**src/rtl/load_store_unit_pkg.sv**
```systemverilog
// rtl/load_store_unit_pkg.sv - funct3 codes, FSM state type and alignment helper for the LSU
package lsu_pkg;

  localparam logic [2:0] F3_B  = 3'b000;
  localparam logic [2:0] F3_H  = 3'b001;
  localparam logic [2:0] F3_W  = 3'b010;
  localparam logic [2:0] F3_BU = 3'b100;
  localparam logic [2:0] F3_HU = 3'b101;

  typedef enum logic [1:0] {IDLE, ACCESS, RMW_WR, RESP} lsu_state_t;

  // Halfword accesses need addr[0]==0, word accesses need addr[1:0]==0.
  function automatic logic is_misaligned(input logic [2:0] funct3, input logic [1:0] offset);
    case (funct3[1:0])
      2'b01:   return offset[0];
      2'b10:   return offset != 2'b00;
      default: return 1'b0;
    endcase
  endfunction

endpackage

```
**src/rtl/load_store_unit_if.sv**
```systemverilog
// rtl/load_store_unit_if.sv - request/response handshake bundle between execute stage and LSU
interface load_store_unit_if #(parameter int A = 32);
  logic          req_valid;
  logic          req_ready;
  logic          req_we;
  logic [2:0]    req_funct3;
  logic [A-1:0]  req_addr;
  logic [31:0]   req_wdata;
  logic          rsp_valid;
  logic          rsp_ready;
  logic [31:0]   rsp_rdata;
  logic          rsp_err;

  modport master (
    output req_valid, req_we, req_funct3, req_addr, req_wdata, rsp_ready,
    input  req_ready, rsp_valid, rsp_rdata, rsp_err
  );

  modport slave (
    input  req_valid, req_we, req_funct3, req_addr, req_wdata, rsp_ready,
    output req_ready, rsp_valid, rsp_rdata, rsp_err
  );
endinterface

```
**src/rtl/load_store_unit_align.sv**
```systemverilog
// rtl/load_store_unit_align.sv - load byte/half extract with extension, store byte/half merge
module lsu_align
  import lsu_pkg::*;
(
  input  logic [31:0] word,
  input  logic [31:0] old_word,
  input  logic [31:0] wdata,
  input  logic [2:0]  funct3,
  input  logic [1:0]  offset,
  output logic [31:0] load_data,
  output logic [31:0] store_word
);
  logic [7:0]  byte_sel;
  logic [15:0] half_sel;

  assign byte_sel = word[{offset, 3'b000} +: 8];
  assign half_sel = word[{offset[1], 4'b0000} +: 16];

  always_comb begin
    load_data = 32'h0;
    case (funct3)
      F3_B:    load_data = {{24{byte_sel[7]}}, byte_sel};
      F3_BU:   load_data = {24'h0, byte_sel};
      F3_H:    load_data = {{16{half_sel[15]}}, half_sel};
      F3_HU:   load_data = {16'h0, half_sel};
      F3_W:    load_data = word;
      default: load_data = 32'h0;
    endcase
  end

  always_comb begin
    store_word = old_word;
    case (funct3)
      F3_B:    store_word[{offset, 3'b000} +: 8] = wdata[7:0];
      F3_H:    store_word[{offset[1], 4'b0000} +: 16] = wdata[15:0];
      default: store_word = wdata;
    endcase
  end
endmodule

```
**src/rtl/load_store_unit.sv**
```systemverilog
// rtl/load_store_unit.sv - load/store unit driving a word-addressed memory without byte enables
module load_store_unit
  import lsu_pkg::*;
#(
  parameter int A     = 32,
  parameter int DEPTH = 4096
) (
  input  logic          clk,
  input  logic          rst,
  load_store_unit_if.slave bus,
  output logic          mem_we,
  output logic [A-1:0]  mem_addr,
  output logic [31:0]   mem_wdata,
  input  logic [31:0]   mem_rdata
);
  lsu_state_t  state;
  logic [1:0]  offset_q;
  logic        we_q;
  logic [2:0]  funct3_q;
  logic [31:0] wdata_q;
  logic [31:0] old_q;
  logic [31:0] rdata_q;
  logic        err_q;

  logic        illegal;
  logic        out_of_range;
  logic        err;
  logic        is_sw;
  logic [31:0] load_data;
  logic [31:0] store_word;

  assign illegal      = we_q ? !(funct3_q inside {F3_B, F3_H, F3_W})
                             : (funct3_q inside {3'b011, 3'b110, 3'b111});
  assign out_of_range = mem_addr >= A'(DEPTH);
  assign err          = illegal || out_of_range || is_misaligned(funct3_q, offset_q);
  assign is_sw        = we_q && (funct3_q == F3_W);

  lsu_align u_align (
    .word       (mem_rdata),
    .old_word   (old_q),
    .wdata      (wdata_q),
    .funct3     (funct3_q),
    .offset     (offset_q),
    .load_data  (load_data),
    .store_word (store_word)
  );

  // Write strobe is decoded from state so an asynchronous reset kills it immediately.
  always_comb begin
    mem_we    = 1'b0;
    mem_wdata = 32'h0;
    if (state == ACCESS && !err && is_sw) begin
      mem_we    = 1'b1;
      mem_wdata = wdata_q;
    end else if (state == RMW_WR) begin
      mem_we    = 1'b1;
      mem_wdata = store_word;
    end
  end

  assign bus.req_ready = (state == IDLE);
  assign bus.rsp_valid = (state == RESP);
  assign bus.rsp_rdata = rdata_q;
  assign bus.rsp_err   = err_q;

  always_ff @(posedge clk or negedge rst) begin
    if (!rst) begin
      state    <= IDLE;
      offset_q <= 2'b00;
      we_q     <= 1'b0;
      funct3_q <= 3'b000;
      wdata_q  <= 32'h0;
      old_q    <= 32'h0;
      rdata_q  <= 32'h0;
      err_q    <= 1'b0;
      mem_addr <= '0;
    end else begin
      case (state)
        IDLE: if (bus.req_valid) begin
          offset_q <= bus.req_addr[1:0];
          mem_addr <= bus.req_addr >> 2;
          we_q     <= bus.req_we;
          funct3_q <= bus.req_funct3;
          wdata_q  <= bus.req_wdata;
          state    <= ACCESS;
        end
        ACCESS: begin
          err_q   <= err;
          rdata_q <= (err || we_q) ? 32'h0 : load_data;
          if (!err && we_q && !is_sw) begin
            old_q <= mem_rdata;
            state <= RMW_WR;
          end else begin
            state <= RESP;
          end
        end
        RMW_WR: state <= RESP;
        RESP:   if (bus.rsp_ready) state <= IDLE;
        default: state <= IDLE;
      endcase
    end
  end
endmodule

```
**src/flat_wrapper.sv**
```systemverilog
// flat-port wrapper written by rule: the top's interface ports become plain ports
module load_store_unit_flat import lsu_pkg::*;
#(
  parameter int A     = 32,
  parameter int DEPTH = 4096
)
  (clk, rst, mem_we, mem_addr, mem_wdata, mem_rdata, bus_req_valid, bus_req_we, bus_req_funct3, bus_req_addr, bus_req_wdata, bus_rsp_ready, bus_req_ready, bus_rsp_valid, bus_rsp_rdata, bus_rsp_err);
  load_store_unit_if #(.A(A)) bus_i ();
  input  logic clk;
  input  logic rst;
  output logic mem_we;
  output logic [A-1:0] mem_addr;
  output logic [31:0] mem_wdata;
  input  logic [31:0] mem_rdata;
  input wire logic [$bits(bus_i.req_valid)-1:0] bus_req_valid;
  input wire logic [$bits(bus_i.req_we)-1:0] bus_req_we;
  input wire logic [$bits(bus_i.req_funct3)-1:0] bus_req_funct3;
  input wire logic [$bits(bus_i.req_addr)-1:0] bus_req_addr;
  input wire logic [$bits(bus_i.req_wdata)-1:0] bus_req_wdata;
  input wire logic [$bits(bus_i.rsp_ready)-1:0] bus_rsp_ready;
  output wire logic [$bits(bus_i.req_ready)-1:0] bus_req_ready;
  output wire logic [$bits(bus_i.rsp_valid)-1:0] bus_rsp_valid;
  output wire logic [$bits(bus_i.rsp_rdata)-1:0] bus_rsp_rdata;
  output wire logic [$bits(bus_i.rsp_err)-1:0] bus_rsp_err;
  assign bus_i.req_valid = bus_req_valid;
  assign bus_i.req_we = bus_req_we;
  assign bus_i.req_funct3 = bus_req_funct3;
  assign bus_i.req_addr = bus_req_addr;
  assign bus_i.req_wdata = bus_req_wdata;
  assign bus_i.rsp_ready = bus_rsp_ready;
  assign bus_req_ready = bus_i.req_ready;
  assign bus_rsp_valid = bus_i.rsp_valid;
  assign bus_rsp_rdata = bus_i.rsp_rdata;
  assign bus_rsp_err = bus_i.rsp_err;
  load_store_unit #(.A(A), .DEPTH(DEPTH)) u_core (.clk(clk), .rst(rst), .bus(bus_i), .mem_we(mem_we), .mem_addr(mem_addr), .mem_wdata(mem_wdata), .mem_rdata(mem_rdata));
endmodule
```
**config.mk**
```make
export PLATFORM = asap7
export DESIGN_NAME = load_store_unit_flat
export DESIGN_NICKNAME = d
export VERILOG_FILES = /design/src/rtl/load_store_unit_pkg.sv /design/src/rtl/load_store_unit_if.sv /design/src/rtl/load_store_unit_align.sv /design/src/rtl/load_store_unit.sv /design/src/flat_wrapper.sv
export SDC_FILE = /design/constraint.sdc
export NUM_CORES = 1
export LEC_CHECK = 0
export BUFFER_PORTS_ARGS = -buffer_cell BUFx4_ASAP7_75t_R
export CAP_MARGIN = 10
export CORE_UTILIZATION = 45
export CORNER = TC
export CTS_CLUSTER_DIAMETER = 10
export CTS_CLUSTER_SIZE = 24
export DETAILED_ROUTE_END_ITERATION = 10
export PLACE_DENSITY = 0.77
export SYNTH_ARGS = -nofsm -noshare
export SYNTH_HDL_FRONTEND = slang
export SYNTH_SLANG_ARGS = --single-unit
```
**constraint.sdc**
```tcl
# times in ps, capacitances in fF
create_clock -name clk -period 790 [get_ports clk]
set_input_delay 79 -clock clk [delete_from_list [all_inputs] [get_ports clk]]
set_output_delay 79 -clock clk [all_outputs]
set_load 10 [all_outputs]
```
## Yosys cells after proc, flatten, opt, wreduce, memory -nomap -nowiden

Cells that the tools add are included.
W data, S select, Z words.

- Word-level logic and storage cells: 66
- Output and inout port bits: 100
- Bits of input ports: 104
- Register bits after elaboration: 135

- Multiplexer cells: 15
- Eq/ne operators: 14
- $add $sub $neg: 2
- Magnitude comparators: 1
- Reductions and logical operators: 19
- Shift operators: 6

Operators by type and width:

| kind | count |
|---|---|
| $pmux W32 S5 | 1 |
| $mux W32 | 3 |
| $bwmux W32 | 2 |
| $pmux W32 S2 | 1 |
| $shift A16 B7 Y32 const A | 1 |
| $shift A8 B7 Y32 const A | 1 |
| $shiftx A16 B7 Y32 | 1 |
| $shiftx A32 B6 Y16 | 1 |
| $shiftx A32 B6 Y8 | 1 |
| $shiftx A8 B7 Y32 | 1 |
| $ge A30 B13 Y1 const B | 1 |
| $neg A5 Y7 | 2 |
| $eq A3 B3 Y1 const B | 4 |
| $pmux W2 S4 | 1 |
| $eq A2 B2 Y1 const B | 3 |
| $eq A3 B2 Y1 const B | 2 |
| $reduce_and A2 Y1 | 3 |
| $reduce_bool A3 Y1 | 2 |
| $logic_and A1 B1 Y1 | 5 |
| $eq A2 B1 Y1 const B | 2 |
| $mux W1 | 4 |
| $mux W2 | 2 |
| $ne A2 B2 Y1 const B | 2 |
| $eq A3 B1 Y1 const B | 1 |
| other kinds (6) | 10 |

## Depth between registers and ports, before layout

Gate-level depths: netlist of the first run.

- Word-level depth: 11
- Gate-level depth with buffers: 7
- Mapped depth without buffers: 5

## Hierarchy

Synthesis of the first run repeated with hierarchy kept, for this count alone.

- Cells, all modules: 967
- Area, all modules: 125.140 µm²

By module, submodules not included:

| module | seq. area each (µm²) | area an instance (µm²) | instances | cells each |
|---|---|---|---|---|
| load_store_unit | 51.176 | 100.646 | 1 | 731 |
| lsu_align | 0.000 | 24.494 | 1 | 236 |

## Least setup slack after synthesis of the first run

Ideal clock, no wire load.

- Path kind: register to output
- Start point: reg u_core.mem_addr[20]
- End point: out mem_wdata[23]
- Arrival time: 296.8 ps
- Path slack: 414.2 ps
- Path buffers: 2
- Required time: 711.0 ps
- Stages on the path, launching flop included: 8
- Cells stage by stage: DFFASRHQNx1 > AND4x1 > AND5x2 > NAND3x2 > OR4x1 > BUFx6f > BUFx12f > OAI22x1

- Word-level cells in the longest chain between the ends: 7

RTL lines:

| what | RTL line | RTL |
|---|---|---|
| start: declaration | load_store_unit.sv:12 | `output logic [A-1:0] mem_addr,` |
| start signal: assignment | load_store_unit.sv:81 | `mem_addr <= bus.req_addr >> 2;` |
| $ge A30 B13 Y1 | load_store_unit.sv:34 | `assign out_of_range = mem_addr >= A'(DEPTH);` |
| $logic_or A1 B1 Y1 (2 in a row) | load_store_unit.sv:35 | `assign err = illegal \|\| out_of_range \|\| is_misaligned(funct3_q, offset_q);` |
| $logic_not A1 Y1 | load_store_unit.sv:52 | `if (state == ACCESS && !err && is_sw) begin` |
| $logic_and A1 B1 Y1 (2 in a row) | load_store_unit.sv:52 |  |
| $mux W32 | load_store_unit.sv:52 |  |
| end: declaration | flat_wrapper.sv:13 | `output logic [31:0] mem_wdata;` |

No other way between the ends.

## Final worst setup path of the first run

- Start point: reg u_core.funct3_q[2]
- End point: out mem_wdata[21]

- Word-level cells in the longest chain between the ends: 10
- Elaborated cells between the ends (all ways): 19
- Classes of those cells: eq/ne: 5; mux: 4; reduce/logical: 10

RTL lines:

| what | RTL line | RTL |
|---|---|---|
| start: declaration | load_store_unit.sv:19 | `logic [2:0] funct3_q;` |
| start signal: assignment | load_store_unit.sv:83 | `funct3_q <= bus.req_funct3;` |
| $eq A3 B1 Y1, or another cell as far along | load_store_unit_align.sv:33, load_store_unit.sv:32 |  |
| $reduce_bool A3 Y1 | load_store_unit.sv:32 | `assign illegal = we_q ? !(funct3_q inside {F3_B, F3_H, F3_W})` |
| $logic_not A1 Y1 | load_store_unit.sv:32 |  |
| $mux W1 | load_store_unit.sv:32 |  |
| $logic_or A1 B1 Y1 (2 in a row) | load_store_unit.sv:35 |  |
| $logic_not A1 Y1 | load_store_unit.sv:52 |  |
| $logic_and A1 B1 Y1 (2 in a row) | load_store_unit.sv:52 |  |
| $mux W32 * | load_store_unit.sv:52 |  |

Mark *: on every way between the ends. The rest lies on a longest branch, timed or not.

==> reports/qor.yml, run 1 <==
status: "finished, final reports clean"
cp.required_ps: 711
ys_seq_area_share_pct: 45.94
final_nets: 1166
finalSetupViolCount: 0
die-width_um: 17.73
dp_hpwl_mm: 2.129
ctsResizeCount: 0
ctsHoldBuffers: 0
initial_core_util_pct: 46.23
io_pins: 204
r2r-start: "u_core.funct3_q[2]$_DFFE_PN0P_"
postSynthAreaPerCell_sq_um: 0.1476
core_area_sq_um: 241.0
route.m4.wl_um: 404
root_buffer: "BUFx4"
viasPerCell: 7.279
numCtsBuffers: 17
place_area_sq_um: 136.7
synth_seq_cells: 135
worst_path_dominant_cell_family: "compound AO/OA/AOI/OAI gates"
maxSlewViolCount: 0
grt_pass1_vias: 7856
syn_area_sq_um: 111.4
final_cell_area_sq_um: 142.1
synthTopCellsByArea: "DFFASRHQNx1, AO21x1, NOR2x1, OA21x2, INVx1"
crit_slowest_cell: "DFFASRHQNx1"
power.leakage_nw: 111.0
rows: 57
syn2layout_area_growth_pct: 27.54
gp_congestion: 0.5757
synth_top_cell_by_area: "DFFASRHQNx1"
critical_path_class: "flip-flop to primary output"
whs_path_depth: 2
postSynthCellCount: 755
ant_nets: 0
async_flop_share_pct: 100.0
worst_setup_path_end_kind: "primary output"
grt_start_max_net_pins: 137
wl_m2_um: 943
yosysWarnings: 1
path_cells: "OA211x2 > OA211x2 > NAND3x2 > OR4x1 > BUFx3 > OAI22x1 > BUFx4"
synth_most_common_cell: "DFFASRHQNx1"
tns_ps: 0
n_antenna_cell: 0
rsz0062_at_grt: "no"
layout_min_cycle_time_ps: 669.8
grt_usage_pct: 10.73
cts_setup_buffers: 0
worst_r2r_endpoint: "u_core.old_q[24]$_DFFE_PN0P_"
min_to: "u_core.state[1]$_DFFE_PN0P_"
cts_max_level: 4
grt_pass1_wl_mm: 4.290
crit_path_start_kind: "flip-flop"
maxCapViolations: 0
via_count: 8655
critPathMaxFanout: 24
post_drt_wl_per_cell_um: 2.398
hp-start: "bus_rsp_ready"
critPathArrivalTime_ps: 591
preCtsSetupSlack_ps: 216.1
drive_gt1_share_pct: 39.72
yosysTopAreaCellShare_pct: 45.94
tritoncts: "built"
final_util_pct: 58.95
maxSlewHeadroom_pct: 19.83
routed_wl_mm: 2.851
crit_top_cell: "OA211x2"
hold_path.class: "input port to flip-flop"
total_power_w: 0.001166
io_buffers: 201
wl_m3_mm: 1.405
drc: 0
die_h_um: 17.73
gr-total-overflow: 0
rrSetupSlack_ps: 350
clock_latency_ps: 84
clk_pin_slew_ps: 16
drtPass1Iterations: 4
cts.path.max_buffers: 2
hold_violations: 0
dieArea_sq_um: 314.5
worstMarginPinSlew_ps: 256.5
max_stage_delay_ps: 122
yosys_most_used_dff: "DFFASRHQNx1"
skew_ps: 5.398
synth_common_cells: "DFFASRHQNx1, INVx1, AO21x1"
finalCritPeriodShare_pct: 84.79
cts_num_sinks: 135
irDropWorstVdd_uv: 2964
worst-path-buf-inv: 2
p_per_area_mw_per_mm2: 8209
worstRegToRegCells: 4
timing.critical_path.from: "u_core.funct3_q[2]$_DFFE_PN0P_"
drt_iter0_markers: 313
synth_cell_type_count: 40
layout_setup_ws_ps: 120.2
max_freq_mhz: 1493
## stage by stage
| stage | hold WS (ps) | cells |
|---|---|---|
| finish | 11.91 | 1189 |
| global route | 8.183 | 1189 |
| CTS | 9.332 | 1188 |
| detailed placement | 58.54 | 1156 |
| global placement | 58.18 | 1156 |
| floorplan | 55.85 | 890 |
## cell type report
cell class,count,area (sq um)
fillers,1279,98.93
inverters,105,4.607
tie cells,137,5.992
clock inverters,13,1.181
flip-flops and latches,135,51.18
multi-input cells,458,50.52
well taps,114,3.324
repair buffers,208,21.53
clock buffers,19,3.747
## sequential cells by signal, summed over array words and instances, names as in the netlist
register	cells
u_core.old_q	32
u_core.state	2
u_core.wdata_q	32
u_core.offset_q	2
u_core.bus.rsp_err	1
u_core.we_q	1
u_core.funct3_q	3
u_core.bus.rsp_rdata	32
u_core.mem_addr	30
## metal layers
layer | track usage [%] | share of wire, % | vias up
M2 | 22.85 | 33 | 4726
M6 | 0 | 0 | 0
M3 | 21.49 | 49 | 687
M7 | 0 | 0 | -
M5 | 2.798 | 3.4 | 0
M4 | 5.599 | 14 | 119
M1 | - | - | 3123
## how the worst max path moves through the flow
stage          cells after the start  slack (ps)       endpoint
2_1_floorplan                      7         414  mem_wdata[23]
3_3_place_gp                       7         222   mem_wdata[6]
3_5_place_dp                       7         216   mem_wdata[3]
4_1_cts                            7         124   mem_wdata[3]
5_1_grt                            7         102   mem_wdata[3]
6_report                           7         120  mem_wdata[21]
## cell families (layout without fill, tap and decap cells)
logic type	after synthesis	in the layout	share of synthesized area, %
compound gates	279	279	30.49
other cells	2	137	0.07852
simple gates	179	179	14.85
flops	135	135	45.94
buf+inv	160	345	8.638
## cells in the final DEF (no fill, tap or decap), drive strengths merged
master	instances
OR4	6
AND3	10
DFFASRHQN	135
AND2	29
AO31	7
AO22	25
OA222	16
NAND3	1
OA211	5
OA22	9
OR5	1
INV	118
NOR2	73
OR3	13
OR2	32
OAI22	29
AO21	91
AOI21	5
AO211	1
TIELO	2
AND4	4
AND5	3
OA21	54
OAI21	3
AO32	1
TIEHI	135
OA31	1
AO221	25
AO222	7
NAND2	7
BUF	227
## where the power goes
part / internal, W / leakage, nW / switching (W)
Clock: 0.000106 / 6.98 / 0.0000903
Sequential: 0.000237 / 21.5 / 0.0000861
Combinational: 0.000271 / 82.5 / 0.000375
Total: 0.000615 / 111 / 0.000552
## worst register-to-register path: stages, from the launching register on
cell         delay (ps)
DFFASRHQNx1         122
NAND2x1              57
NOR2x1               79
OR4x2               113
OA21x2               60
(Power assumes the default switching activity.)
==> run 2, diff against run 1 <==
--- a/config.mk
+++ b/config.mk
@@ -12,7 +12,7 @@
 export CTS_CLUSTER_DIAMETER = 10
 export CTS_CLUSTER_SIZE = 24
 export DETAILED_ROUTE_END_ITERATION = 10
-export PLACE_DENSITY = 0.77
+export PLACE_DENSITY = 0.79
 export SYNTH_ARGS = -nofsm -noshare
 export SYNTH_HDL_FRONTEND = slang
 export SYNTH_SLANG_ARGS = --single-unit
==> constraint.sdc (replaced) <==
# times in ps, capacitances in fF
create_clock -name clk -period 610 [get_ports clk]
set_input_delay 61 -clock clk [delete_from_list [all_inputs] [get_ports clk]]
set_output_delay 61 -clock clk [all_outputs]
set_load 10 [all_outputs]
==> reports/qor.yml, run 2 (synthesis gave the netlist of run 1 again) <==
pwr-share-seq_pct: 27.3
max_stage_delay_ps: 94
irDropWorstVdd_uv: 4063
die_h_um: 17.73
routed_wl_mm: 2.916
switching_share_pct: 46.37
register_area_sq_um: 51.18
skew_ps: 7.013
drc: 0
combPwrFrac_pct: 54.8
cts_max_level: 4
rows: 57
status: "finished, final reports clean"
cts.path.max_buffers: 2
worstMarginPinSlew_ps: 264.5
core_area_sq_um: 241.0
rsz0062_at_grt: "no"
wl_m2_um: 959
place_inst: 1158
p_int_w: 0.0008247
gp_congestion: 0.5931
mostFrequentLayoutCells: "BUFx4, DFFASRHQNx1, TIEHIx1"
gr-total-overflow: 0
power.leakage_nw: 112.8
numCtsBuffers: 17
initial_core_util_pct: 46.23
cts_setup_buffers: 0
drive_gt1_share_pct: 41.25
p_per_area_mw_per_mm2: 10660
finalSetupViolCount: 0
hold_path.class: "input port to async pin"
wl_m3_mm: 1.417
fillers: 1229
route.m4.wl_um: 412
io_pins: 204
finalCritPeriodShare_pct: 94.33
grt_start_max_net_pins: 109
n_antenna_cell: 0
cts_num_sinks: 135
p_clk_share_pct: 17.9
power.switching_w: 0.0007132
crit_slowest_cell: "DFFASRHQNx1"
io_buffers: 201
maxSlewHeadroom_pct: 17.35
ctsResizeCount: 0
dp_hpwl_mm: 2.130
tritoncts: "built"
grt_pass1_wl_mm: 4.326
cp.required_ps: 549
ant_nets: 0
post_drt_wl_per_cell_um: 2.396
clock_latency_ps: 86
crit_path_start_kind: "flip-flop"
critPathArrivalTime_ps: 514
grt_usage_pct: 10.88
die-width_um: 17.73
grt_pass1_vias: 7763
multiInputGateArea_sq_um: 50.52
stdcell_count: 1217
critical_path_class: "flip-flop to primary output"
maxCapViolations: 0
dieArea_sq_um: 314.5
clk_pin_slew_ps: 15
viasPerCell: 7.361
critPathMaxFanout: 33
final_nets: 1194
path_cells: "BUFx3 > AND4x1 > OA211x2 > NAND3x2 > OR4x1 > BUFx3 > OAI22x1 > BUFx4"
maxSlewViolCount: 0
hold_violations: 0
worst_setup_path_end_kind: "primary output"
drtPass1Iterations: 5
root_buffer: "BUFx4"
via_count: 8958
syn2layout_area_growth_pct: 29.52
drt_iter0_markers: 207
max_freq_mhz: 1738
crit_top_cell: "BUFx3"
final_common_cell: "BUFx4"
ctsHoldBuffers: 1
layout_min_cycle_time_ps: 575.4
tns_ps: 0
[run 2: cell count changes in the layout (fill, tap and decap cells not counted)]
cell    before  now
INVx5        4    2
BUFx3        5    6
BUFx6f       1    2
INVx6        2    1
BUFx24       1    0
BUFx8        1    0
INVx3        5    2
BUFx2        0   29
BUFx10      17   22
[run 2: power by group through the flow]
stage,combinational [W],sequential (W),clock (W)
after floorplan,0.000695,0.000384,0
after global placement,0.000829,0.000422,0
after detailed placement,0.000833,0.000422,0
after CTS,0.000836,0.000417,0.000276
after global routing,0.000868,0.000424,0.000284
final,0.000843,0.000420,0.000275
[run 2: final cells by class]
class                      count  share of cell area [%]
sequential                   135                   35.47
multi-input combinational    458                   35.01
timing repair buffer         236                   16.15
tie                          137                   4.153
clock buffer                  25                   3.284
inverter                     105                   3.193
tap                          114                   2.304
clock inverter                 7                  0.4446
[run 2: metrics by stage]
step,cell area [sq um],setup slack [ps],utilization [%],hold WS [ps],power [W]
after global routing,144.3,22.79,59.87,0.05334,0.001576
after CTS,142.4,49.77,59.09,1.357,0.001529
after detailed placement,137.0,142.2,56.82,58.73,0.001254
after global placement,137.0,148.6,56.82,58.18,0.001251
final,144.3,34.57,59.87,2.181,0.001538
after floorplan,117.3,252.2,-,39.84,0.001079
[run 2: final timing paths]
kind	startpoint	to	slack [ps]	cells after the start
min	rst	u_core.mem_addr[18]$_DFFE_PN0P_	2	1
min in group clk	bus_req_wdata[20]	u_core.wdata_q[20]$_DFFE_PN0P_	3	2
max reg2reg	u_core.funct3_q[2]$_DFFE_PN0P_	u_core.old_q[20]$_DFFE_PN0P_	183	5
max	u_core.funct3_q[2]$_DFFE_PN0P_	mem_wdata[19]	35	8
max in group asynchronous	rst	u_core.wdata_q[4]$_DFFE_PN0P_	471	2
min reg2reg	u_core.old_q[29]$_DFFE_PN0P_	u_core.old_q[29]$_DFFE_PN0P_	58	1
[run 2: worst max-delay path: cells and delay by family, from the launching register on]
kind	cells	cell delay [ps]
AND/OR/NAND/NOR	3	90
flip-flops	1	94
buffers and inverters	3	138
AO/OA/AOI/OAI	2	70
[run 2: routing by layer]
layer,up-vias,global-route usage (%),share of wire (%)
M3,793,21.18,49
M5,0,3.357,4.3
M6,0,0,0
M2,4839,24.01,33
M1,3179,-,-
M7,-,0,0
M4,147,5.082,14
==> run 3, diff against run 2 <==
--- a/config.mk
+++ b/config.mk
@@ -7,6 +7,7 @@
 export LEC_CHECK = 0
 export BUFFER_PORTS_ARGS = -buffer_cell BUFx4_ASAP7_75t_R
 export CAP_MARGIN = 10
+export CORE_ASPECT_RATIO = 0.7
 export CORE_UTILIZATION = 45
 export CORNER = TC
 export CTS_CLUSTER_DIAMETER = 10
==> reports/qor.yml, run 3 (synthesis gave the netlist of run 1 again) <==
status: "finished, final reports clean"
critPathArrivalTime_ps: 487
skew_ps: 5.183
die_h_um: 15.16
gr-total-overflow: 0
hold_path.class: "input port to flip-flop"
p_int_w: 0.0008136
finalSetupViolCount: 0
power.leakage_nw: 114.4
layout_min_cycle_time_ps: 547.7
irDropWorstVdd_uv: 3731
wl_m3_mm: 1.318
n_antenna_cell: 0
cts_num_sinks: 135
clock_latency_ps: 84
final_common_cell: "BUFx4"
cts_max_level: 4
ctsResizeCount: 0
routed_wl_mm: 2.943
die-width_um: 20.81
cp.required_ps: 549
maxSlewHeadroom_pct: 26.57
critical_path_class: "flip-flop to primary output"
wl_m2_mm: 1.048
fillers: 1239
dp_hpwl_mm: 2.155
clk_pin_slew_ps: 15
mostFrequentLayoutCells: "BUFx4, DFFASRHQNx1, TIEHIx1"
root_buffer: "BUFx4"
grt_start_max_net_pins: 69
drt_iter0_markers: 337
tns_ps: 0
rsz0062_at_grt: "no"
total_power_w: 0.001522
max_freq_mhz: 1826
initial_core_util_pct: 45.88
hold_violations: 0
combPwrFrac_pct: 56.1
grt_usage_pct: 11.01
cts_setup_buffers: 0
drtPass1Iterations: 4
critPathMaxFanout: 17
rows: 48
maxSlewViolCount: 0
tritoncts: "built"
worstMarginPinSlew_ps: 235.0
register_area_sq_um: 51.18
dieArea_sq_um: 315.5
cts.path.max_buffers: 2
drive_gt1_share_pct: 42.45
power.switching_w: 0.0007084
p_clk_share_pct: 16.7
ant_nets: 0
pwr-share-seq_pct: 27.2
io_buffers: 201
via_count: 9122
worst_setup_path_end_kind: "primary output"
viasPerCell: 7.465
grt_pass1_vias: 7780
crit_path_start_kind: "flip-flop"
numCtsBuffers: 17
grt_pass1_wl_mm: 4.308
route.m4.wl_um: 463
highest_layer: "M5"
maxCapViolations: 0
final_nets: 1219
finalCritPeriodShare_pct: 89.78
gp_congestion: 0.5985
post_drt_wl_per_cell_um: 2.408
core_area_sq_um: 242.8
io_pins: 204
syn2layout_area_growth_pct: 30.44
p_per_area_mw_per_mm2: 10470
multiInputGateArea_sq_um: 50.52
drc: 0
ctsHoldBuffers: 1
switching_share_pct: 46.54
run 3: cell count changes in the layout (fill, tap and decap cells not counted), sizes merged:
cell / delta
BUF: +24
INV: -1
run 3: final timing paths:
path	from	to	slack [ps]	cells past startpoint
max	u_core.funct3_q[1]$_DFFE_PN0P_	mem_wdata[22]	62	6
min	bus_req_wdata[17]	u_core.wdata_q[17]$_DFFE_PN0P_	4	2
max reg2reg	u_core.funct3_q[0]$_DFFE_PN0P_	u_core.old_q[20]$_DFFE_PN0P_	202	4
min reg2reg	u_core.old_q[31]$_DFFE_PN0P_	u_core.old_q[31]$_DFFE_PN0P_	59	1
max in group asynchronous	rst	u_core.mem_addr[14]$_DFFE_PN0P_	451	3
min in group asynchronous	rst	u_core.wdata_q[19]$_DFFE_PN0P_	8	2
run 3: metal layers:
layer	vias to the layer above	GRT usage [%]
M1	3227	-
M2	4974	25.37
M3	787	19.80
M4	134	6.107
M5	0	3.169
M6	0	0
M7	-	0
run 3: layout make-up:
type / count / share of cell area, %
clock inverter: 6 / 0.3311
multi-input combinational: 458 / 34.76
inverter: 105 / 3.170
sequential: 135 / 35.22
timing repair buffer: 261 / 17.46
clock buffer: 24 / 3.010
tap: 96 / 1.926
tie: 137 / 4.124
run 3: critical path, cell delays in order, from the launching register on:
cell,delay [ps]
DFFASRHQNx1,100
NAND2x1,85
OR3x1,69
AND2x2,45
OA222x2,39
OAI22x1,12
BUFx4,46
run 3: power by group through the flow:
stage	Combinational (W)	Sequential (W)	Clock, W
finish	0.000854	0.000414	0.000254
floorplan	0.000695	0.000384	0
detailed placement	0.000842	0.000416	0
global placement	0.000838	0.000415	0
global route	0.000881	0.000419	0.000264
CTS	0.000844	0.000412	0.000255
run 3: per-stage QoR:
step	worst slack (ps)	hold slack, ps	cells	utilization [%]	cell area (sq um)
after floorplan	252.2	39.84	890	-	117.3
after global placement	168.3	58.42	1141	56.31	136.7
after detailed placement	157.1	58.22	1141	56.31	136.7
after CTS	65.89	1.445	1172	58.34	141.7
after global routing	44.01	0.00004163	1222	59.84	145.3
final	62.35	4.389	1222	59.84	145.3
